This design was run with a modified .lib file in place of the original IHP SG13G2 PDK's. Gate delays, capacitances and power were changed (see the excerpt below), so these are not the results of the original IHP SG13G2. The PDK's .lef, .gds and wire RC files are unchanged.

--- config.mk ---
export PLATFORM = ihp-sg13g2
export DESIGN_NAME = dtcm_arbiter
export DESIGN_NICKNAME = d
export VERILOG_FILES = /design/src/rtl/dtcm_arbiter.sv
export SDC_FILE = /design/constraint.sdc
export NUM_CORES = 1
export LEC_CHECK = 0
export ABC_AREA = 1
export BUFFER_PORTS_ARGS = -buffer_cell sg13g2_buf_2
export CAP_MARGIN = 20
export CORE_ASPECT_RATIO = 1.1
export CORE_MARGIN = 17
export CORE_UTILIZATION = 40
export CTS_CLUSTER_DIAMETER = 50
export DETAILED_ROUTE_END_ITERATION = 10
export LIB_FILES = /design/modified/sg13g2_stdcell_typ_1p20V_25C.lib
export PLACE_DENSITY = 0.8
export RECOVER_POWER = 25
export SLEW_MARGIN = 20
export SYNTH_ARGS = -nofsm -noshare
export SYNTH_HDL_FRONTEND = slang
export SYNTH_SLANG_ARGS = --single-unit
--- constraint.sdc ---
create_clock -name clk -period 1.25 [get_ports clk]
set_input_delay 0.1875 -clock clk [delete_from_list [all_inputs] [get_ports clk]]
set_output_delay 0.1875 -clock clk [all_outputs]
set_load 0.1 [all_outputs]
--- src/rtl/dtcm_arbiter.sv ---
// dtcm_arbiter: two-port arbiter/sequencer in front of the single-port DTCM macro.
// Port 0 (load/store unit) has priority; port 1 (debug/external bus) is guaranteed
// a grant after STARVE_MAX consecutive contended losses. One command is in flight
// at a time; an unconsumed response is parked in a hold register.
module dtcm_arbiter #(
  parameter int unsigned AW         = 14,
  parameter int unsigned DW         = 32,
  parameter int unsigned MW         = 4,
  parameter int unsigned STARVE_MAX = 4
) (
  input  logic          clk,
  input  logic          rst,

  // Port 0: core load/store unit
  input  logic          m0_cmd_valid_i,
  output logic          m0_cmd_ready_o,
  input  logic          m0_cmd_read_i,
  input  logic [AW-1:0] m0_cmd_addr_i,
  input  logic [DW-1:0] m0_cmd_wdata_i,
  input  logic [MW-1:0] m0_cmd_wmask_i,
  output logic          m0_rsp_valid_o,
  input  logic          m0_rsp_ready_i,
  output logic [DW-1:0] m0_rsp_rdata_o,

  // Port 1: external/debug bus
  input  logic          m1_cmd_valid_i,
  output logic          m1_cmd_ready_o,
  input  logic          m1_cmd_read_i,
  input  logic [AW-1:0] m1_cmd_addr_i,
  input  logic [DW-1:0] m1_cmd_wdata_i,
  input  logic [MW-1:0] m1_cmd_wmask_i,
  output logic          m1_rsp_valid_o,
  input  logic          m1_rsp_ready_i,
  output logic [DW-1:0] m1_rsp_rdata_o,

  // RAM macro
  output logic          ram_we_o,
  output logic [AW-1:0] ram_addr_o,
  output logic [DW-1:0] ram_din_o,
  output logic [MW-1:0] ram_wem_o,
  input  logic [DW-1:0] ram_dout_i
);

  localparam int unsigned SW = $clog2(STARVE_MAX + 1);
  localparam logic [SW-1:0] StarveMax = SW'(STARVE_MAX);

  // Pipeline state
  logic          infl_q, infl_d;
  logic          infl_owner_q, infl_owner_d;
  logic          infl_read_q, infl_read_d;
  logic          hold_q, hold_d;
  logic          hold_owner_q, hold_owner_d;
  logic [DW-1:0] hold_data_q, hold_data_d;
  logic [SW-1:0] starve_cnt_q, starve_cnt_d;
  logic [AW-1:0] ram_addr_q, ram_addr_d;

  // Arbitration signals
  logic          infl_rsp_ready;
  logic          can_issue;
  logic          starve_hit;
  logic          rdy0, rdy1;
  logic          acc0, acc1, acc;

  // Selected command
  logic          sel_read;
  logic [AW-1:0] sel_addr;
  logic [DW-1:0] sel_wdata;
  logic [MW-1:0] sel_wmask;

  // Response presentation
  logic [DW-1:0] live_data;
  logic          pres_valid;
  logic          pres_owner;
  logic [DW-1:0] pres_data;
  logic          pres_ready;

  // Issue slot and grant decision; readiness never looks at the port's own valid.
  always_comb begin
    infl_rsp_ready = infl_owner_q ? m1_rsp_ready_i : m0_rsp_ready_i;
    can_issue      = !rst && !hold_q && (!infl_q || infl_rsp_ready);
    starve_hit     = (starve_cnt_q == StarveMax);
    rdy0           = can_issue && !(m1_cmd_valid_i && starve_hit);
    rdy1           = can_issue && (!m0_cmd_valid_i || starve_hit);
    acc0           = m0_cmd_valid_i && rdy0;
    acc1           = m1_cmd_valid_i && rdy1;
    acc            = acc0 || acc1;
  end

  assign m0_cmd_ready_o = rdy0;
  assign m1_cmd_ready_o = rdy1;

  // Winner command mux (acc0 and acc1 are mutually exclusive).
  always_comb begin
    sel_read  = m0_cmd_read_i;
    sel_addr  = m0_cmd_addr_i;
    sel_wdata = m0_cmd_wdata_i;
    sel_wmask = m0_cmd_wmask_i;
    if (acc1) begin
      sel_read  = m1_cmd_read_i;
      sel_addr  = m1_cmd_addr_i;
      sel_wdata = m1_cmd_wdata_i;
      sel_wmask = m1_cmd_wmask_i;
    end
  end

  // RAM drive; address is held when idle so a parked read result is not disturbed.
  always_comb begin
    ram_we_o   = 1'b0;
    ram_addr_o = ram_addr_q;
    ram_din_o  = '0;
    ram_wem_o  = '0;
    if (acc) begin
      ram_we_o   = !sel_read;
      ram_addr_o = sel_addr;
      ram_din_o  = sel_wdata;
      ram_wem_o  = sel_read ? '0 : sel_wmask;
    end
    ram_addr_d = ram_addr_o;
  end

  // Response source: the hold register wins over the in-flight (live RAM) response.
  always_comb begin
    live_data  = infl_read_q ? ram_dout_i : '0;
    pres_valid = hold_q || infl_q;
    pres_owner = hold_q ? hold_owner_q : infl_owner_q;
    pres_data  = hold_q ? hold_data_q : live_data;
    pres_ready = pres_owner ? m1_rsp_ready_i : m0_rsp_ready_i;

    m0_rsp_valid_o = pres_valid && !pres_owner;
    m1_rsp_valid_o = pres_valid && pres_owner;
    m0_rsp_rdata_o = (pres_valid && !pres_owner) ? pres_data : '0;
    m1_rsp_rdata_o = (pres_valid && pres_owner) ? pres_data : '0;
  end

  // Next-state for the in-flight slot and the hold register.
  always_comb begin
    infl_d       = acc;
    infl_owner_d = acc ? acc1 : infl_owner_q;
    infl_read_d  = acc ? sel_read : infl_read_q;
    hold_d       = hold_q;
    hold_owner_d = hold_owner_q;
    hold_data_d  = hold_data_q;
    if (hold_q) begin
      if (pres_ready) begin
        hold_d = 1'b0;
      end
    end else if (infl_q && !infl_rsp_ready) begin
      // The RAM output is only valid for one cycle; park it.
      hold_d       = 1'b1;
      hold_owner_d = infl_owner_q;
      hold_data_d  = live_data;
    end
  end

  // Starvation counter: counts contended losses of port 1, saturating.
  always_comb begin
    starve_cnt_d = starve_cnt_q;
    if (m0_cmd_valid_i && m1_cmd_valid_i && can_issue && !starve_hit) begin
      starve_cnt_d = starve_cnt_q + 1'b1;
    end else if (acc1 || !m1_cmd_valid_i) begin
      starve_cnt_d = '0;
    end
  end

  // State registers.
  always_ff @(posedge clk or posedge rst) begin
    if (rst) begin
      infl_q       <= 1'b0;
      infl_owner_q <= 1'b0;
      infl_read_q  <= 1'b0;
      hold_q       <= 1'b0;
      hold_owner_q <= 1'b0;
      hold_data_q  <= '0;
      starve_cnt_q <= '0;
      ram_addr_q   <= '0;
    end else begin
      infl_q       <= infl_d;
      infl_owner_q <= infl_owner_d;
      infl_read_q  <= infl_read_d;
      hold_q       <= hold_d;
      hold_owner_q <= hold_owner_d;
      hold_data_q  <= hold_data_d;
      starve_cnt_q <= starve_cnt_d;
      ram_addr_q   <= ram_addr_d;
    end
  end

endmodule

--- ihp-sg13g2_excerpts/config.mk ---
# Some lines of ihp-sg13g2/config.mk
# A value set with ?= is a default, which the design's own settings replace.
export DONT_USE_CELLS += \
sg13g2_lgcp_1 \
sg13g2_sighold \
sg13g2_slgcp_1 \
sg13g2_dfrbp_2
export MIN_ROUTING_LAYER    ?= Metal2
export MAX_ROUTING_LAYER    ?= Metal5
--- ihp-sg13g2_excerpts/tech.lef ---
# Some lines of ihp-sg13g2/lef/sg13g2_tech.lef
LAYER Metal2
  TYPE ROUTING ;
  DIRECTION VERTICAL ;
  PITCH 0.48 ;
  WIDTH 0.20 ;
END Metal2
LAYER Metal3
  TYPE ROUTING ;
  DIRECTION HORIZONTAL ;
  PITCH 0.42 ;
  WIDTH 0.20 ;
END Metal3
LAYER Metal4
  TYPE ROUTING ;
  DIRECTION VERTICAL ;
  PITCH 0.48 ;
  WIDTH 0.20 ;
END Metal4
LAYER Metal5
  TYPE ROUTING ;
  DIRECTION HORIZONTAL ;
  PITCH 0.42 ;
  WIDTH 0.20 ;
END Metal5
# Some lines of ihp-sg13g2/lef/sg13g2_stdcell.lef
SITE CoreSite
  CLASS CORE ;
  SIZE 0.48 BY 3.78 ;
END CoreSite
--- ihp-sg13g2_excerpts/setRC.tcl ---
# Some lines of ihp-sg13g2/setRC.tcl
# Resistance in kohm and capacitance in pF, per um of wire. Final timing uses extracted values instead.
set_layer_rc -layer Metal2 -resistance 2.53519E-03 -capacitance 1.69121E-04
set_layer_rc -layer Metal3 -resistance 1.54329E-03 -capacitance 1.82832E-04
set_layer_rc -layer Metal4 -resistance 6.31424E-04 -capacitance 1.66454E-04
set_layer_rc -layer Metal5 -resistance 6.84051E-04 -capacitance 8.57431E-05
set_wire_rc -signal -resistance 2.07259E-03 -capacitance 1.73072E-04
set_wire_rc -clock -resistance 2.48603E-03 -capacitance 1.44812E-04
--- ihp-sg13g2_excerpts/modified/cells.lib ---
/* modified .lib: these are not the original PDK's values */
/* An excerpt, not the whole library; the values are the modified ones that the flow read. It holds,
   for a selection of cell families, the type with the most instances after synthesis (run 1). It
   also covers part of the worst setup path after synthesis (run 1). Some of that path's arcs have
   their delay table, with only the index points near the path's slews and loads. Further tables are
   examples, with their first few index points only. Everything else is left out. */
/* /design/modified/sg13g2_stdcell_typ_1p20V_25C.lib (modified) */
library (sg13g2_stdcell_typ_1p20V_25C) {
  delay_model : table_lookup;
  capacitive_load_unit (1,pf);
  leakage_power_unit : "1pW";
  time_unit : "1ns";
  voltage_unit : "1V";
  input_threshold_pct_fall : 50;
  input_threshold_pct_rise : 50;
  nom_voltage : 1.2;
  output_threshold_pct_fall : 50;
  output_threshold_pct_rise : 50;
  slew_lower_threshold_pct_fall : 20;
  slew_lower_threshold_pct_rise : 20;
  slew_upper_threshold_pct_fall : 80;
  slew_upper_threshold_pct_rise : 80;
  power_lut_template (POWER_7x7ds1) {
    variable_1 : input_transition_time;
    variable_2 : total_output_net_capacitance;
  }
  lu_table_template (TIMING_DELAY_7x7ds1) {
    variable_1 : input_net_transition;
    variable_2 : total_output_net_capacitance;
  }
  power_lut_template (passive_POWER_7x1ds1) {
    variable_1 : input_transition_time;
  }
  cell (sg13g2_a21oi_1) {
    area : 9.072;
    cell_leakage_power : 97.3055;
    pin (Y) {
      direction : "output";
      function : "!((A1*A2)+B1)";
      timing () {
        related_pin : "A1";
        timing_sense : negative_unate;
        timing_type : combinational;
        cell_rise (TIMING_DELAY_7x7ds1) {
          index_1 ("0.0186, 0.0966, 0.174");
          index_2 ("0.001, 0.0234, 0.039");
          values ( \
            "0.0384664, 0.146536, 0.220364", \
            "0.0595712, 0.173153, 0.247328", \
            "0.071124, 0.195531, 0.270649" \
          );
        }
      }
    }
    pin (A1) {
      direction : "input";
      capacitance : 0.002381;
    }
    pin (A2) {
      direction : "input";
      capacitance : 0.0024091;
    }
    pin (B1) {
      direction : "input";
      capacitance : 0.00227385;
    }
  }
  cell (sg13g2_buf_1) {
    area : 7.2576;
    cell_leakage_power : 172.095;
    pin (X) {
      direction : "output";
      function : "A";
    }
    pin (A) {
      direction : "input";
      capacitance : 0.00224076;
    }
  }
  cell (sg13g2_buf_2) {
    area : 9.072;
    pin (X) {
      direction : "output";
      function : "A";
      timing () {
        related_pin : "A";
        timing_sense : positive_unate;
        timing_type : combinational;
        cell_fall (TIMING_DELAY_7x7ds1) {
          index_1 ("0.0966, 0.174");
          index_2 ("0.001, 0.0468");
          values ( \
            "0.0632637, 0.104097", \
            "0.0787683, 0.12084" \
          );
        }
      }
    }
    pin (A) {
      direction : "input";
      capacitance : 0.00259307;
    }
  }
  cell (sg13g2_dfrbpq_1) {
    area : 48.9888;
    cell_leakage_power : 709.617;
    pin (Q) {
      direction : "output";
      function : "IQ";
      timing () {
        related_pin : "CLK";
        timing_sense : non_unate;
        timing_type : rising_edge;
        cell_rise (TIMING_DELAY_7x7ds1) {
          index_1 ("0.0186, 0.0966");
          index_2 ("0.001, 0.0234");
          values ( \
            "0.142244, 0.201616", \
            "0.176434, 0.236329" \
          );
        }
      }
    }
    pin (CLK) {
      direction : "input";
      capacitance : 0.00265889;
      internal_power () {
        rise_power (passive_POWER_7x1ds1) {
          index_1 ("0.0186, 0.0966, 0.174");
          values ( \
            "0.00905838, 0.00874161, 0.00876326" \
          );
        }
      }
    }
    pin (D) {
      direction : "input";
      capacitance : 0.00136284;
    }
    pin (RESET_B) {
      direction : "input";
      capacitance : 0.00488319;
    }
    ff (IQ,IQN) {
      clear : "RESET_B'";
      clocked_on : "CLK";
      next_state : "D";
    }
  }
  cell (sg13g2_inv_1) {
    area : 5.4432;
    cell_leakage_power : 71.8236;
    pin (Y) {
      direction : "output";
      function : "!(A)";
      timing () {
        related_pin : "A";
        timing_sense : negative_unate;
        timing_type : combinational;
        cell_fall (TIMING_DELAY_7x7ds1) {
          index_1 ("0.3294, 0.6408, 1.263");
          index_2 ("0.001, 0.0234");
          values ( \
            "0.0492554, 0.156187", \
            "0.0635761, 0.214131", \
            "0.0823284, 0.294474" \
          );
        }
      }
    }
    pin (A) {
      direction : "input";
      capacitance : 0.00192119;
    }
  }
  cell (sg13g2_nand2_1) {
    area : 7.2576;
    cell_leakage_power : 69.0588;
    pin (Y) {
      direction : "output";
      function : "!(A*B)";
      timing () {
        related_pin : "A";
        timing_sense : negative_unate;
        timing_type : combinational;
        cell_rise (TIMING_DELAY_7x7ds1) {
          index_1 ("0.0186, 0.0966");
          index_2 ("0.001, 0.0234, 0.039");
          values ( \
            "0.0156754, 0.0599336, 0.0897662", \
            "0.0301569, 0.089364, 0.120261" \
          );
        }
      }
      internal_power () {
        related_pin : "B";
        rise_power (POWER_7x7ds1) {
          index_1 ("0.0186, 0.0966");
          index_2 ("0.001, 0.0234, 0.039");
          values ( \
            "0.00210997, 0.00226955, 0.00224286", \
            "0.00194495, 0.00212231, 0.00212793" \
          );
        }
      }
    }
    pin (A) {
      direction : "input";
      capacitance : 0.00259734;
    }
    pin (B) {
      direction : "input";
      capacitance : 0.00268031;
    }
  }
  cell (sg13g2_nor2_1) {
    area : 7.2576;
    cell_leakage_power : 62.1926;
    pin (Y) {
      direction : "output";
      function : "!(A+B)";
      timing () {
        related_pin : "A";
        timing_sense : negative_unate;
        timing_type : combinational;
        cell_rise (TIMING_DELAY_7x7ds1) {
          index_1 ("0.0186, 0.0966");
          index_2 ("0.039, 0.0648, 0.108");
          values ( \
            "0.20753, 0.324594, 0.520673", \
            "0.232356, 0.349894, 0.54622" \
          );
        }
      }
      internal_power () {
        related_pin : "B";
        rise_power (POWER_7x7ds1) {
          index_1 ("0.0186, 0.0966, 0.174");
          index_2 ("0.001, 0.0234, 0.039");
          values ( \
            "0.00176056, 0.00208986, 0.00209184", \
            "0.00169482, 0.00189022, 0.00191822", \
            "0.00181627, 0.00187279, 0.0018878" \
          );
        }
      }
    }
    pin (A) {
      direction : "input";
      capacitance : 0.00307109;
    }
    pin (B) {
      direction : "input";
      capacitance : 0.00294825;
    }
  }
  cell (sg13g2_o21ai_1) {
    area : 9.072;
    cell_leakage_power : 177.296;
    pin (Y) {
      direction : "output";
      function : "!((A1+A2)*B1)";
      timing () {
        related_pin : "A1";
        timing_sense : negative_unate;
        timing_type : combinational;
        cell_fall (TIMING_DELAY_7x7ds1) {
          index_1 ("0.0186, 0.0966");
          index_2 ("0.001, 0.0234");
          values ( \
            "0.0352205, 0.107452", \
            "0.0556413, 0.134182" \
          );
        }
      }
    }
    pin (A1) {
      direction : "input";
      capacitance : 0.00337155;
    }
    pin (A2) {
      direction : "input";
      capacitance : 0.0033406;
    }
    pin (B1) {
      direction : "input";
      capacitance : 0.00320963;
    }
  }
  cell (sg13g2_or2_1) {
    area : 9.072;
    cell_leakage_power : 181.534;
    pin (X) {
      direction : "output";
      function : "(A+B)";
      timing () {
        related_pin : "A";
        timing_sense : positive_unate;
        timing_type : combinational;
        cell_rise (TIMING_DELAY_7x7ds1) {
          index_1 ("0.0186, 0.0966, 0.174");
          index_2 ("0.001, 0.0234, 0.039");
          values ( \
            "0.049039, 0.106437, 0.144223", \
            "0.0813714, 0.139224, 0.177057", \
            "0.102222, 0.160832, 0.198629" \
          );
        }
      }
    }
    pin (A) {
      direction : "input";
      capacitance : 0.00222187;
    }
    pin (B) {
      direction : "input";
      capacitance : 0.00206741;
    }
  }
  cell (sg13g2_xnor2_1) {
    area : 14.5152;
    cell_leakage_power : 227.877;
    pin (Y) {
      direction : "output";
      function : "!(A^B)";
      timing () {
        related_pin : "A";
        timing_sense : non_unate;
        timing_type : combinational;
        cell_rise (TIMING_DELAY_7x7ds1) {
          index_1 ("0.0186, 0.0966, 0.174");
          index_2 ("0.001, 0.0234");
          values ( \
            "0.041885, 0.14354", \
            "0.0630921, 0.168309", \
            "0.0762663, 0.189703" \
          );
        }
      }
    }
    pin (A) {
      direction : "input";
      capacitance : 0.00477852;
    }
    pin (B) {
      direction : "input";
      capacitance : 0.00432506;
    }
  }
}
# results with the modified .lib
# ---- After elaboration in Yosys (flattened, before gate mapping)
# Cells that the tools add are included.
dict set report totals {
  input_bits 140
  out_inout_bits 119
  register_bits 54
  word_cells 62
}
dict set report op_classes {
  n_bitwise 1
  n_reduce_logical 30
  n_addsub 1
  eq_ne 1
  n_mux 21
}
# operator n
set ops {}
lappend ops {{two-way mux 32 bit} 6}
lappend ops {{two-way mux 14 bit} 2}
lappend ops {{logical AND 1 bit} 13}
lappend ops {{two-way mux 4 bit} 3}
lappend ops {{zero test 1 bit} 10}
lappend ops {{two-way mux 1 bit} 8}
lappend ops {{two-way mux 3 bit} 2}
lappend ops {{logical OR 1 bit} 5}
lappend ops {{adder 3 x 1 -> 3 bit, second input constant} 1}
lappend ops {{equality test 3 bit, second input constant} 1}
lappend ops {{AND reduction 2 bit} 1}
lappend ops {{nonzero test 2 bit} 1}
lappend ops {{inverter 1 bit} 1}

# ---- Depth between registers and ports, before layout
# Gate-level depths: netlist (run 1).
dict set report depth {
  ltp_word 8
  depth_mapped 11
}

# ---- Least setup slack after synthesis (run 1)
# Ideal clock, no wire load.
dict set report synth_timing {
  path_kind {register -> output}
  start {reg hold_q}
  end {out m0_rsp_rdata_o[10]}
  n_path_buf 2
  stages_incl_launch_ff 7
  t_arrival_ns 1.520
  setup_slack_ns -0.458
  required_ns 1.062
  path_cell_list {dfrbpq_1 > buf_2 > o21ai_1 > nor2b_1 > inv_1 > buf_2 > nor2_1}
}
dict set report synth_between {
  elab_chain_cells 4
  word_cells_on_any_way 6
  classes_between {mux: 3; reduce/logical: 3}
}
# item line_no
set synth_rtl {}
lappend synth_rtl {{start: declaration} 51} ;# logic hold_q, hold_d;
lappend synth_rtl {{start signal: assignment} 180} ;# hold_q <= hold_d;
lappend synth_rtl {{two-way mux 1 bit} 125} ;# pres_owner = hold_q ? hold_owner_q : infl_owner_q;
lappend synth_rtl {{zero test 1 bit} -}
lappend synth_rtl {{logical AND 1 bit (*)} -}
lappend synth_rtl {{net m0_rsp_valid_o} 21} ;# output logic m0_rsp_valid_o,
lappend synth_rtl {{two-way mux 32 bit (*)} 131} ;# m0_rsp_rdata_o = (pres_valid && !pres_owner) ? pres_data : '0;
lappend synth_rtl {{end: declaration} 23} ;# output logic [DW-1:0] m0_rsp_rdata_o,
# Mark *: on every way through the listed nets, which the timed path passes. The rest lies on a longest branch.

# ---- Worst setup path in the final report (run 1)
dict set report layout_timing {
  start {reg infl_owner_q}
  end {out ram_addr_o[13]}
}
dict set report layout_between {
  elab_chain_cells 7
  word_cells_on_any_way 10
  classes_between {mux: 3; reduce/logical: 7}
}
# item line_no
set layout_rtl {}
lappend layout_rtl {{start: declaration} 49} ;# logic infl_owner_q, infl_owner_d;
lappend layout_rtl {{start signal: assignment} 178} ;# infl_owner_q <= infl_owner_d;
lappend layout_rtl {{two-way mux 1 bit (*)} 79} ;# infl_rsp_ready = infl_owner_q ? m1_rsp_ready_i : m0_rsp_ready_i;
lappend layout_rtl {{logical OR 1 bit (*)} 80} ;# can_issue = !rst && !hold_q && (!infl_q || infl_rsp_ready);
lappend layout_rtl {{logical AND 1 bit (*)} 80}
lappend layout_rtl {{logical AND 1 bit (on tied branches)} {83, 82}}
lappend layout_rtl {{logical AND 1 bit (on tied branches)} {85, 84}}
lappend layout_rtl {{two-way mux 14 bit / logical OR 1 bit (equally long branches)} {98, 86}}
lappend layout_rtl {{two-way mux 14 bit (*)} 112} ;# if (acc) begin
lappend layout_rtl {{end: declaration} 38} ;# output logic [AW-1:0] ram_addr_o,
# Mark *: on every way between the ends. The rest lies on a longest branch, timed or not.

# ---- Use of the excerpt's cells after synthesis (run 1)
# lib_cell n total_area_um2
set synth_cells_by_type {}
lappend synth_cells_by_type {nand2_1 116 841.9}
lappend synth_cells_by_type {nor2_1 68 493.5}
lappend synth_cells_by_type {dfrbpq_1 54 2645.4}
lappend synth_cells_by_type {a21oi_1 52 471.7}
lappend synth_cells_by_type {inv_1 43 234.1}
lappend synth_cells_by_type {o21ai_1 30 272.2}
lappend synth_cells_by_type {buf_1 19 137.9}
lappend synth_cells_by_type {buf_2 14 127.0}
lappend synth_cells_by_type {xnor2_1 1 14.5}
lappend synth_cells_by_type {or2_1 1 9.1}
lappend synth_cells_by_type {{other types (14)} 169 1827.1}
lappend synth_cells_by_type {{all cells} 567 7074.3}

# ---- Worst setup path after synthesis (run 1), arc by arc
# Ideal clock, no wire load.
dict set report synth_launch {
  path_kind {register -> output}
  launch_clock_arrival_ns 0.0000
}
# lib_cell arc edges in_slew_ns fanout load_pF arc_delay_ns
set synth_arcs {}
lappend synth_arcs {dfrbpq_1 CLK->Q rise->rise 0.0000 3 0.0104 0.1590}
lappend synth_arcs {buf_2 A->X rise->rise 0.0485 10 0.0248 0.0695}
lappend synth_arcs {o21ai_1 A1->Y rise->fall 0.0402 2 0.0054 0.0556}
lappend synth_arcs {nor2b_1 A->Y fall->rise 0.0408 2 0.1020 0.4982}
lappend synth_arcs {inv_1 A->Y rise->fall 0.6627 5 0.0138 0.1518}
lappend synth_arcs {buf_2 A->X fall->fall 0.1201 10 0.0310 0.0950}
lappend synth_arcs {nor2_1 A->Y fall->rise 0.0398 1 0.1000 0.4913}
dict set report synth_path_end {
  t_arrival_ns 1.5203
  required_ns 1.0625
  setup_slack_ns -0.4578
}

# results with the modified .lib
==> flow_summary.rst, run 1 <==
.. list-table::
   :header-rows: 1

   * - Metric
     - Value
   * - Mapped Nets
     - 707
   * - Die height
     - 173 µm
   * - Placed Area
     - 11300 µm²
   * - Complex-gate fraction of the synthesized area
     - 16.4%
   * - Vias per Instance
     - 5.16
   * - Power Density
     - 913 nW/µm²
   * - Final Net Count
     - 1013
   * - Cell occurring most often along the worst timing path
     - sg13g2_nand3_1
   * - Sequential share of the synthesized area
     - 37.4%
   * - Status
     - completed
   * - Synth Instances
     - 567
   * - Cell variety after synth
     - 24
   * - Peak Freq
     - 860 MHz
   * - Last weighted congestion value of the routability-driven placer
     - 0.663
   * - Kind of cell adding the most delay to the critical path
     - simple AND/OR/NAND/NOR gates
   * - Final setup violation count
     - 0
   * - Most frequent standard cell in the layout excluding fill and tap cells
     - sg13g2_buf_2
   * - Post-synthesis sequential element count
     - 54
   * - Fill cells
     - 881
   * - Fraction of post-synthesis cell area in the top cell type by area
     - 37.4%
   * - Top flip-flop cell by instance count after synthesis
     - sg13g2_dfrbpq_1
   * - Class of the most critical hold timing path
     - in -> reg
   * - Count of maximum capacitance violations
     - 0
   * - Aggregate global-route resource usage
     - 9.88%
   * - Tightest Pin Transition
     - 0.144 ns
   * - Worst vdd rail ir drop
     - 17.9 mV
   * - Placement Rows
     - 36
   * - Critical path capture point type
     - primary output
   * - Wire length of the first global-routing pass
     - 31.8 mm
   * - Tap Count
     - 0
   * - Multiplexer share of the synthesized area
     - 0%
   * - Clock buffers created by TritonCTS
     - 9
   * - Worst slack, placed
     - 0.136 ns
   * - Cell with the biggest individual delay on the critical path
     - sg13g2_dfrbpq_2
   * - Startpoint type of the worst setup path
     - register
   * - Reg area
     - 2650 µm²
   * - Drt pass-1 iters
     - 4
   * - Proportion of layout cells with a drive suffix above 1
     - 38.5%
   * - Width of the die
     - 161 µm
   * - Antenna violations before repair
     - 0
   * - Hold path start
     - ram_dout_i[2]
   * - Mapped Area
     - 7070 µm²
   * - Startpoint of the most critical register-to-register path
     - infl_owner_q
   * - Number of antenna diodes
     - 0
   * - Ys Warns
     - 1
   * - CTS sink cnt
     - 54
   * - Dominant combinational cell family by area after synthesis
     - simple AND/OR/NAND/NOR gates
   * - Vias in the first global route
     - 4646
   * - Synth top area cells
     - sg13g2_dfrbpq_1, sg13g2_nand2_1, sg13g2_nor2_1, sg13g2_a21oi_1, sg13g2_a21o_1
   * - Endpoint of the worst setup timing path
     - ram_addr_o[13]
   * - Critical path data required time
     - 1.06 ns
   * - Longest individual stage delay on the worst path
     - 0.19 ns
   * - Area Growth Syn to Fin
     - 62.8%
   * - Leakage Power
     - 533 nW
   * - Area enclosed by the die boundary
     - 27900 µm²
   * - Area inside the core boundary
     - 17200 µm²
   * - Post-synthesis area per instance
     - 12.5 µm²
   * - R2r endpoint
     - hold_data_q[5]
   * - Simple logic cell fraction of the synthesized area
     - 34.5%
   * - Worst-path maximum fanout
     - 8
   * - Insertion delay to the later sink of the worst-skew pair
     - 0.14 ns
   * - Number of nets with antenna violations after routing
     - 0
   * - Top library cells by usage in the layout, fill and taps aside
     - sg13g2_buf_2, sg13g2_nand2_1, sg13g2_buf_8, sg13g2_buf_1, sg13g2_nor2_1
   * - TritonCTS clock tree
     - built
   * - Library cell occupying the most area in the post-synthesis netlist
     - sg13g2_dfrbpq_1
   * - Initial Utilization
     - 41.2%
   * - Detail-routed net length per standard cell
     - 24.0 µm
   * - Shortest period the worst path allows
     - 1.16 ns
   * - Pins over their fanout limit
     - 0
   * - Cell-by-cell listing of the critical path
     - nand2_1, nand3_1, nand3_1, buf_4, nor2_2, buf_8, buf_2, buf_4, nand2b_1, nand3_1, nand2_1, buf_8
   * - Critical Path Start
     - infl_owner_q
   * - Number of stages on the worst setup path
     - 12
   * - Total congestion overflow after global routing
     - 0
   * - Via count
     - 4508
   * - Area occupied by multi-input gates
     - 3800 µm²
   * - H-tree lvl count
     - 3
   * - Worst max-slew margin expressed relative to the limit
     - 94.2%
   * - Number of buffers inserted by port buffering
     - 258
   * - Number of hold violations in the final report
     - 0
   * - Number of cells on the worst reg-to-reg path
     - 10
   * - Design Area, Final
     - 11500 µm²
   * - Detailed placer's ending HPWL
     - 18.3 mm
   * - Iter 0 DRT Violations
     - 219
   * - Number of DRC violations after detailed routing
     - 0
   * - Register clock-pin slew on the reported worst setup and hold paths
     - 0.03 ns
   * - Ports
     - 259
   * - Largest net degree at the start of global routing
     - 9
   * - CTS root buf
     - sg13g2_buf_4
   * - Worst clock skew
     - 0.00287 ns
   * - Pins over their slew limit
     - 0
   * - Wire length reported by the detailed router
     - 21.0 mm
   * - Buffers plus inverters on the worst setup path
     - 5
   * - Reg2Reg Setup Slack
     - 0.26 ns
   * - Clock Tree Buf Depth
     - 2
   * - Sum of negative setup slack
     - 0 ns
   * - XOR/XNOR share of the synthesized area
     - 0.205%
   * - Worst-case setup margin in the final layout
     - 0.0875 ns
   * - CP Data Arrival Time
     - 0.98 ns
   * - Critical path class
     - reg -> out
   * - Ratio of final minimum period to clock period
     - 93.0%
## tightest hold or removal path, delay by kind of cell
family	cells	cell delay [ns]
AND/OR/NAND/NOR	1	0.03
buffers and inverters	1	0.04
AO/OA/AOI/OAI	1	0.03
## cells in the mapped netlist (7+ instances only)
cell type	instances
sg13g2_buf_1	19
sg13g2_buf_2	14
sg13g2_dfrbpq_1	54
sg13g2_nand2_1	116
sg13g2_buf_8	7
sg13g2_nor2_1	68
sg13g2_nor3_1	38
sg13g2_buf_4	7
sg13g2_nand3_1	38
sg13g2_a21oi_1	52
sg13g2_a21o_1	32
sg13g2_o21ai_1	30
sg13g2_nand2b_1	30
sg13g2_inv_1	43
## what timing repair did
action	in CTS	in global routing
pin swaps	1	2
gates cloned	0	0
endpoints found under the setup margin	5	53
gates resized for setup	3	17
hold buffers	0	0
setup buffers	1	2
## power breakdown
| group | internal (W) | switching [W] | total (W) |
|---|---|---|---|
| Sequential | 0.00281 | 0.000205 | 0.00301 |
| Clock | 0.000303 | 0.000343 | 0.000647 |
| Combinational | 0.00235 | 0.00450 | 0.00686 |
| Total | 0.00546 | 0.00505 | 0.0105 |
## sequential cells by signal, summed over array words and instances, names as in the netlist
register	count
infl_q	1
hold_data_q	32
infl_owner_q	1
hold_q	1
hold_owner_q	1
infl_read_q	1
starve_cnt_q	3
ram_addr_q	14
## layout make-up
type | instances | share of cell area, %
timing repair buffer | 342 | 40.3
multi-input combinational | 419 | 33.0
sequential | 54 | 23.0
inverter | 47 | 2.44
clock buffer | 11 | 1.29
## per-stage QoR
step / utilization [%] / hold slack [ns] / std cells / total power (W)
4_1_cts: 66.6 / 0.162 / 871 / 0.0105
3_5_place_dp: 65.6 / 0.244 / 859 / 0.00981
3_3_place_gp: 65.6 / 0.235 / 859 / 0.00974
6_report: 67.1 / 0.173 / 873 / 0.0105
2_1_floorplan: - / 0.234 / 567 / 0.00734
5_1_grt: 67.1 / 0.160 / 873 / 0.0110
## routing by layer
| layer | routed length (µm) | global-route usage (%) | up-vias |
|---|---|---|---|
| Metal2 | 10300 | 23.0 | 1974 |
| Metal5 | 0 | 0 | - |
| Metal4 | 288 | 0 | 0 |
| Metal1 | - | - | 2478 |
| Metal3 | 10400 | 17.1 | 56 |
## worst min path at each step
stage / endpoint / slack (ns) / cells after the start
after global routing: hold_data_q[4] / 0.16 / 3
after floorplan: hold_data_q[0] / 0.23 / 2
after CTS: hold_data_q[2] / 0.16 / 3
final: hold_data_q[2] / 0.17 / 3
after global placement: ram_addr_q[12] / 0.24 / 2
after detailed placement: hold_data_q[4] / 0.24 / 2
## kinds of logic (layout without fill, tap and decap cells)
group                  after synthesis  after routing
AND/OR/NAND/NOR                    303            303
AO/OA/AOI/OAI                      115            115
XOR/XNOR                             1              1
buffers and inverters               94            400
flip-flops                          54             54
No activity file was read; power rests on OpenSTA's default activity.
==> run 2: changes to the inputs <==
--- a/config.mk
+++ b/config.mk
@@ -14,7 +14,7 @@
 export CTS_CLUSTER_DIAMETER = 50
 export DETAILED_ROUTE_END_ITERATION = 10
 export LIB_FILES = /design/modified/sg13g2_stdcell_typ_1p20V_25C.lib
-export PLACE_DENSITY = 0.8
+export PLACE_DENSITY = 0.83
 export RECOVER_POWER = 25
 export SLEW_MARGIN = 20
 export SYNTH_ARGS = -nofsm -noshare
==> constraint.sdc (replaced) <==
create_clock -name clk -period 0.94 [get_ports clk]
set_input_delay 0.141 -clock clk [delete_from_list [all_inputs] [get_ports clk]]
set_output_delay 0.141 -clock clk [all_outputs]
set_load 0.1 [all_outputs]
# results with the modified .lib
==> run 2 against run 1 <==
The run now ends with setup timing unresolved; largest cell class unchanged; via count up 15%; cell area rose by 20%; core utilization grew 14 points; hold slack got worse by 0.048 ns; sequential share of layout area is 3.9 points lower; combinational power increased by 76%; non-clock buffer count increased by 49; register-to-register slack got worse by 0.25 ns.
==> flow_summary.rst, run 2 (synthesized netlist as in run 1, its figures left out) <==
.. list-table::
   :header-rows: 1

   * - Metric
     - Value
   * - Pins over their slew limit
     - 0
   * - Area inside the core boundary
     - 17200 µm²
   * - Worst clock skew
     - 0.00502 ns
   * - Largest net degree at the start of global routing
     - 9
   * - Largest Register
     - hold_data_q
   * - Number of nets with antenna violations after routing
     - 0
   * - Class of the most critical hold timing path
     - in -> reg
   * - Register clock-pin slew on the reported worst setup and hold paths
     - 0.03 ns
   * - Vias per Instance
     - 5.62
   * - Peak Freq
     - 902 MHz
   * - Number of hold violations in the final report
     - 0
   * - Detail-routed net length per standard cell
     - 30.1 µm
   * - Reg2Reg Setup Slack
     - 0.01 ns
   * - Power Total
     - 0.0171 W
   * - Critical path data required time
     - 0.80 ns
   * - Ratio of final minimum period to clock period
     - 118%
   * - Insertion delay to the later sink of the worst-skew pair
     - 0.14 ns
   * - Number of antenna diodes
     - 0
   * - Drt pass-1 iters
     - 5
   * - Initial Utilization
     - 41.2%
   * - Buffers plus inverters on the worst setup path
     - 6
   * - Worst vdd rail ir drop
     - 32.9 mV
   * - TritonCTS clock tree
     - built
   * - Most frequent standard cell in the layout excluding fill and tap cells
     - sg13g2_buf_2
   * - Worst-case setup margin in the final layout
     - -0.169 ns
   * - CTS root buf
     - sg13g2_buf_4
   * - Worst-path maximum fanout
     - 8
   * - Tap Count
     - 0
   * - Pins over their fanout limit
     - 0
   * - Detailed placer's ending HPWL
     - 20.1 mm
   * - Vias in the first global route
     - 4963
   * - Power Density
     - 1230 nW/µm²
   * - DP Cell Count
     - 869
   * - Critical path class
     - reg -> out
   * - Non-filler cells in the finished layout
     - 922
   * - Leakage Power
     - 508 nW
   * - Number of buffers inserted by port buffering
     - 258
   * - Width of the die
     - 161 µm
   * - Last weighted congestion value of the routability-driven placer
     - 0.651
   * - H-tree lvl count
     - 3
   * - Post-Route Utilization
     - 80.8%
   * - Area Growth Syn to Fin
     - 96.1%
   * - Violated checks
     - setup timing
   * - Status
     - finished, violations left
   * - Shortest period the worst path allows
     - 1.11 ns
   * - Kind of cell adding the most delay to the critical path
     - buffers and inverters
   * - Final Net Count
     - 1062
   * - Antenna violations before repair
     - 0
   * - Total congestion overflow after global routing
     - 0
   * - Area enclosed by the die boundary
     - 27900 µm²
   * - Clock Tree Buf Depth
     - 2
   * - Die height
     - 173 µm
   * - Post-CTS Hold Fix Bufs
     - 0
   * - Placement Rows
     - 36
   * - Max FFs per register
     - 32
   * - Worst hold slack after final layout
     - 0.124 ns
   * - Ports
     - 259
   * - Setup repair after global routing missed its margin
     - true
   * - Longest individual stage delay on the worst path
     - 0.19 ns
   * - Wire length reported by the detailed router
     - 27.7 mm
   * - Count of maximum capacitance violations
     - 0
   * - Iter 0 DRT Violations
     - 425
   * - Final setup violation count
     - 116
   * - CP Data Arrival Time
     - 0.97 ns
   * - CTS sink cnt
     - 54
   * - Critical path capture point type
     - primary output
   * - Tightest Pin Transition
     - 0.168 ns
   * - Wire length of the first global-routing pass
     - 35.9 mm
   * - Top library cells by usage in the layout, fill and taps aside
     - sg13g2_buf_2, sg13g2_buf_8, sg13g2_nor2_2, sg13g2_nand2_2, sg13g2_buf_1
   * - Aggregate global-route resource usage
     - 11.2%
   * - Worst max-slew margin expressed relative to the limit
     - 93.3%
   * - Cell with the biggest individual delay on the critical path
     - sg13g2_dfrbpq_2
   * - Sum of negative setup slack
     - -11.38 ns
   * - Leading registers by flop count
     - hold_data_q x32, ram_addr_q x14, starve_cnt_q x3
   * - Cell-by-cell listing of the critical path
     - inv_8, nand2_2, nand3_1, nand3_1, buf_4, inv_4, nand2_2, buf_8, buf_2, nand2_1, a21oi_2, buf_8
   * - Proportion of layout cells with a drive suffix above 1
     - 61.3%
   * - Number of DRC violations after detailed routing
     - 0
   * - Clock buffers created by TritonCTS
     - 9
   * - Via count
     - 5181
   * - Startpoint type of the worst setup path
     - register
==> run 2: changes by cell type in the layout (fill, tap and decap cells not counted), moves of 3 or more <==
cell / change
sg13g2_nand2_2: +62
sg13g2_a21oi_2: +20
sg13g2_a21oi_1: -20
sg13g2_nor2_2: +66
sg13g2_buf_8: +31
sg13g2_buf_4: +7
sg13g2_buf_16: +18
sg13g2_nor3_2: +18
sg13g2_buf_1: -8
sg13g2_inv_1: -5
sg13g2_nor3_1: -18
sg13g2_nor2_1: -66
sg13g2_nand2_1: -62
sg13g2_inv_8: +3
==> run 2: worst paths after layout <==
kind / startpoint / to / depth (start not counted)
worst max-delay path: infl_owner_q / ram_din_o[0] / 12
worst min-delay path: ram_dout_i[5] / hold_data_q[5] / 3
worst max register to register: infl_owner_q / hold_data_q[6] / 9
worst min register to register: hold_data_q[5] / hold_data_q[5] / 2
max in group asynchronous: rst / hold_data_q[30] / 4
min in group asynchronous: rst / ram_addr_q[0] / 2
==> run 2: area by class of cell <==
cell class / instances / area [µm²]
Clock buffer: 11 / 149
Fill cell: 565 / 3300
Inverter: 47 / 330
Multi-Input combinational cell: 419 / 4510
Sequential cell: 54 / 2650
Timing Repair Buffer: 391 / 6240
==> run 2: report_power, final <==
part	switching [W]	total, W	internal, W
Sequential	0.000363	0.00410	0.00374
Clock	0.000490	0.000894	0.000404
Combinational	0.00713	0.0121	0.00495
==> run 2: per-stage QoR <==
stage               setup WS, ns  area (µm²)
floorplan                 -0.195        7690
detailed placement       -0.0752       12100
CTS                       -0.157       12600
global placement          0.0165       12000
global route              -0.239       13900
finish                    -0.169       13900
==> run 2: metal layers <==
layer | global-route usage (%) | vias up | wire length, µm
Metal1 | - | 2580 | -
Metal2 | 27.8 | 2415 | 14800
Metal3 | 17.7 | 186 | 11900
Metal4 | 0.448 | 0 | 1110
Metal5 | 0 | - | 0
==> run 2: tightest hold or removal path, cell delays in order <==
cell and delay, ns:
sg13g2_buf_2 0.04, sg13g2_nand3_1 0.03, sg13g2_o21ai_1 0.03
==> run 2: timing repair <==
item                       in CTS  in global routing
setup endpoints to repair     116                122
pin swaps                      11                104
gates resized for setup        42                154
setup buffers                  21                 33
==> run 3: changes to the inputs <==
--- a/config.mk
+++ b/config.mk
@@ -13,6 +13,7 @@
 export CORE_UTILIZATION = 40
 export CTS_CLUSTER_DIAMETER = 50
 export DETAILED_ROUTE_END_ITERATION = 10
+export GPL_TIMING_DRIVEN = 0
 export LIB_FILES = /design/modified/sg13g2_stdcell_typ_1p20V_25C.lib
 export PLACE_DENSITY = 0.83
 export RECOVER_POWER = 25
# results with the modified .lib
==> run 3 against run 2 <==
Clock power grew 13%; critical endpoint is now ram_addr_o[5]; setup slack lost 0.076 ns; highest routed layer is now Metal5; sequential share of layout area shrank 1.7 points; the flow still finishes with violations (setup timing); fmax shrank 6.4%.
==> flow_summary.rst, run 3 (synthesized netlist as in run 1, its figures left out) <==
.. list-table::
   :header-rows: 1

   * - Metric
     - Value
   * - Register clock-pin slew on the reported worst setup and hold paths
     - 0.04 ns
   * - Critical path capture point type
     - primary output
   * - Worst-path maximum fanout
     - 8
   * - Via count
     - 6223
   * - Violated checks
     - setup timing
   * - CTS sink cnt
     - 54
   * - Cell-by-cell listing of the critical path
     - buf_8, nor2_2, nand3_1, buf_2, nor2_2, buf_8, buf_16, buf_16, buf_16, buf_1, nand2b_1, nand3_1, nand2_2, buf_8
   * - Final Net Count
     - 1098
   * - Area inside the core boundary
     - 17200 µm²
   * - Shortest period the worst path allows
     - 1.18 ns
   * - Total congestion overflow after global routing
     - 0
   * - Proportion of layout cells with a drive suffix above 1
     - 64.1%
   * - Pins over their fanout limit
     - 0
   * - Leading registers by flop count
     - hold_data_q x32, ram_addr_q x14, starve_cnt_q x3
   * - H-tree lvl count
     - 3
   * - Tap Count
     - 0
   * - Leakage Power
     - 492 nW
   * - Width of the die
     - 161 µm
   * - Top library cells by usage in the layout, fill and taps aside
     - sg13g2_buf_2, sg13g2_buf_8, sg13g2_nand2_2, sg13g2_nor2_2, sg13g2_buf_1
   * - Most frequent standard cell in the layout excluding fill and tap cells
     - sg13g2_buf_2
   * - Last weighted congestion value of the routability-driven placer
     - 0.647
   * - Setup repair after global routing missed its margin
     - true
   * - Cell with the biggest individual delay on the critical path
     - sg13g2_dfrbpq_2
   * - Initial Utilization
     - 41.2%
   * - Aggregate global-route resource usage
     - 14.4%
   * - Number of DRC violations after detailed routing
     - 0
   * - Largest Register
     - hold_data_q
   * - Worst slack, placed
     - -0.395 ns
   * - Design Area, Final
     - 15300 µm²
   * - Fill cells
     - 415
   * - Insertion delay to the later sink of the worst-skew pair
     - 0.15 ns
   * - TritonCTS clock tree
     - built
   * - Max FFs per register
     - 32
   * - Detail-routed net length per standard cell
     - 37.3 µm
   * - Post-CTS Hold Fix Bufs
     - 0
   * - Area Growth Syn to Fin
     - 116%
   * - Antenna violations before repair
     - 0
   * - Detailed placer's ending HPWL
     - 19.2 mm
   * - Pins over their slew limit
     - 0
   * - CP Data Arrival Time
     - 1.04 ns
   * - Longest individual stage delay on the worst path
     - 0.17 ns
   * - Clock buffers created by TritonCTS
     - 9
   * - Vias per Instance
     - 6.46
   * - Wire length of the first global-routing pass
     - 44.9 mm
   * - Critical path data required time
     - 0.80 ns
   * - Class of the most critical hold timing path
     - in -> reg
   * - Number of hold violations in the final report
     - 0
   * - Tightest Pin Transition
     - 0.177 ns
   * - Worst clock skew
     - 0.00536 ns
   * - Worst max-slew margin expressed relative to the limit
     - 93.0%
   * - Number of buffers inserted by port buffering
     - 258
   * - Iter 0 DRT Violations
     - 532
   * - Final setup violation count
     - 143
   * - Startpoint type of the worst setup path
     - register
   * - Count of maximum capacitance violations
     - 0
   * - Status
     - finished, violations left
   * - Number of nets with antenna violations after routing
     - 0
   * - Placement Rows
     - 36
   * - Power Density
     - 1230 nW/µm²
   * - Placed Area
     - 10400 µm²
   * - Number of antenna diodes
     - 0
   * - Ratio of final minimum period to clock period
     - 126%
   * - Vias in the first global route
     - 5520
   * - Wire length reported by the detailed router
     - 35.9 mm
   * - Critical path class
     - reg -> out
   * - Largest net degree at the start of global routing
     - 9
   * - Peak Freq
     - 844 MHz
   * - Worst-case setup margin in the final layout
     - -0.244 ns
   * - Area enclosed by the die boundary
     - 27900 µm²
   * - Drt pass-1 iters
     - 4
   * - Worst vdd rail ir drop
     - 42.3 mV
   * - Ports
     - 259
   * - CTS root buf
     - sg13g2_buf_4
   * - Die height
     - 173 µm
   * - Clock Tree Buf Depth
     - 2
run 3: cell types whose count changed in the layout (fill, tap and decap cells not counted), moves of 3 or more:
cell / previous run / this run
sg13g2_a21oi_2: 52 / 48
sg13g2_buf_16: 18 / 45
sg13g2_nand2_2: 67 / 84
sg13g2_a21oi_1: 0 / 4
sg13g2_buf_4: 25 / 20
sg13g2_nand2_1: 53 / 36
sg13g2_inv_1: 38 / 43
sg13g2_buf_2: 157 / 172
sg13g2_buf_1: 60 / 57
run 3: final cells by class:
class / instances / area, µm² / share of cell area (%)
Multi-Input combinational cell: 419 / 4550 / 29.8
Timing Repair Buffer: 386 / 6530 / 42.8
Clock inverter: 5 / 27.2 / 0.178
Buffer: 41 / 1020 / 6.70
Sequential cell: 54 / 2650 / 17.4
Inverter: 47 / 330 / 2.16
Clock buffer: 11 / 149 / 0.975
run 3: metal layers:
layer	routed length, µm	GRT usage (%)	vias to the layer above
Metal1	-	-	2665
Metal2	17300	37.9	2998
Metal3	14300	20.5	558
Metal4	4310	1.18	2
Metal5	15	0	-
run 3: final timing paths:
check                          startpoint              end  slack (ns)  cells past startpoint
max in group asynchronous             rst   hold_data_q[2]        0.19                      6
hold reg to reg            ram_addr_q[12]   ram_addr_q[12]        0.25                      2
min in group asynchronous             rst  hold_data_q[25]        0.29                      3
hold / removal              ram_dout_i[3]   hold_data_q[3]        0.12                      3
setup reg to reg                   hold_q    ram_addr_q[8]       -0.18                     18
setup / recovery                   hold_q    ram_addr_o[5]       -0.24                     14
run 3: timing repair:
action	CTS	global route
hold endpoints to repair	0	0
setup buffers	34	46
pin swaps	49	55
resized for setup	424	133
setup endpoints to repair	157	148
run 3: through the flow:
stage	hold slack, ns	utilization (%)	setup TNS (ns)	instances	power, W
6_report	0.121	88.8	-20.52	963	0.0188
3_5_place_dp	0.235	60.7	-23.36	878	0.0122
4_1_cts	0.111	80.5	-13.93	925	0.0163
5_1_grt	0.108	88.8	-29.72	963	0.0194
3_3_place_gp	0.233	58.4	-4.59	825	0.0119
2_1_floorplan	0.221	-	-12.95	567	0.0102
run 3: power by group:
group	switching [W]	internal [W]	total, W
clock	0.000586	0.000426	0.00101
combinational	0.00778	0.00591	0.0137
sequential	0.000377	0.00373	0.00411
total	0.00874	0.0101	0.0188
run 3: critical path: cells and delay by family, from the launching register on:
family / cells / cell delay, ns
buf+inv: 8 / 0.40
simple gates: 6 / 0.30
flops: 1 / 0.17
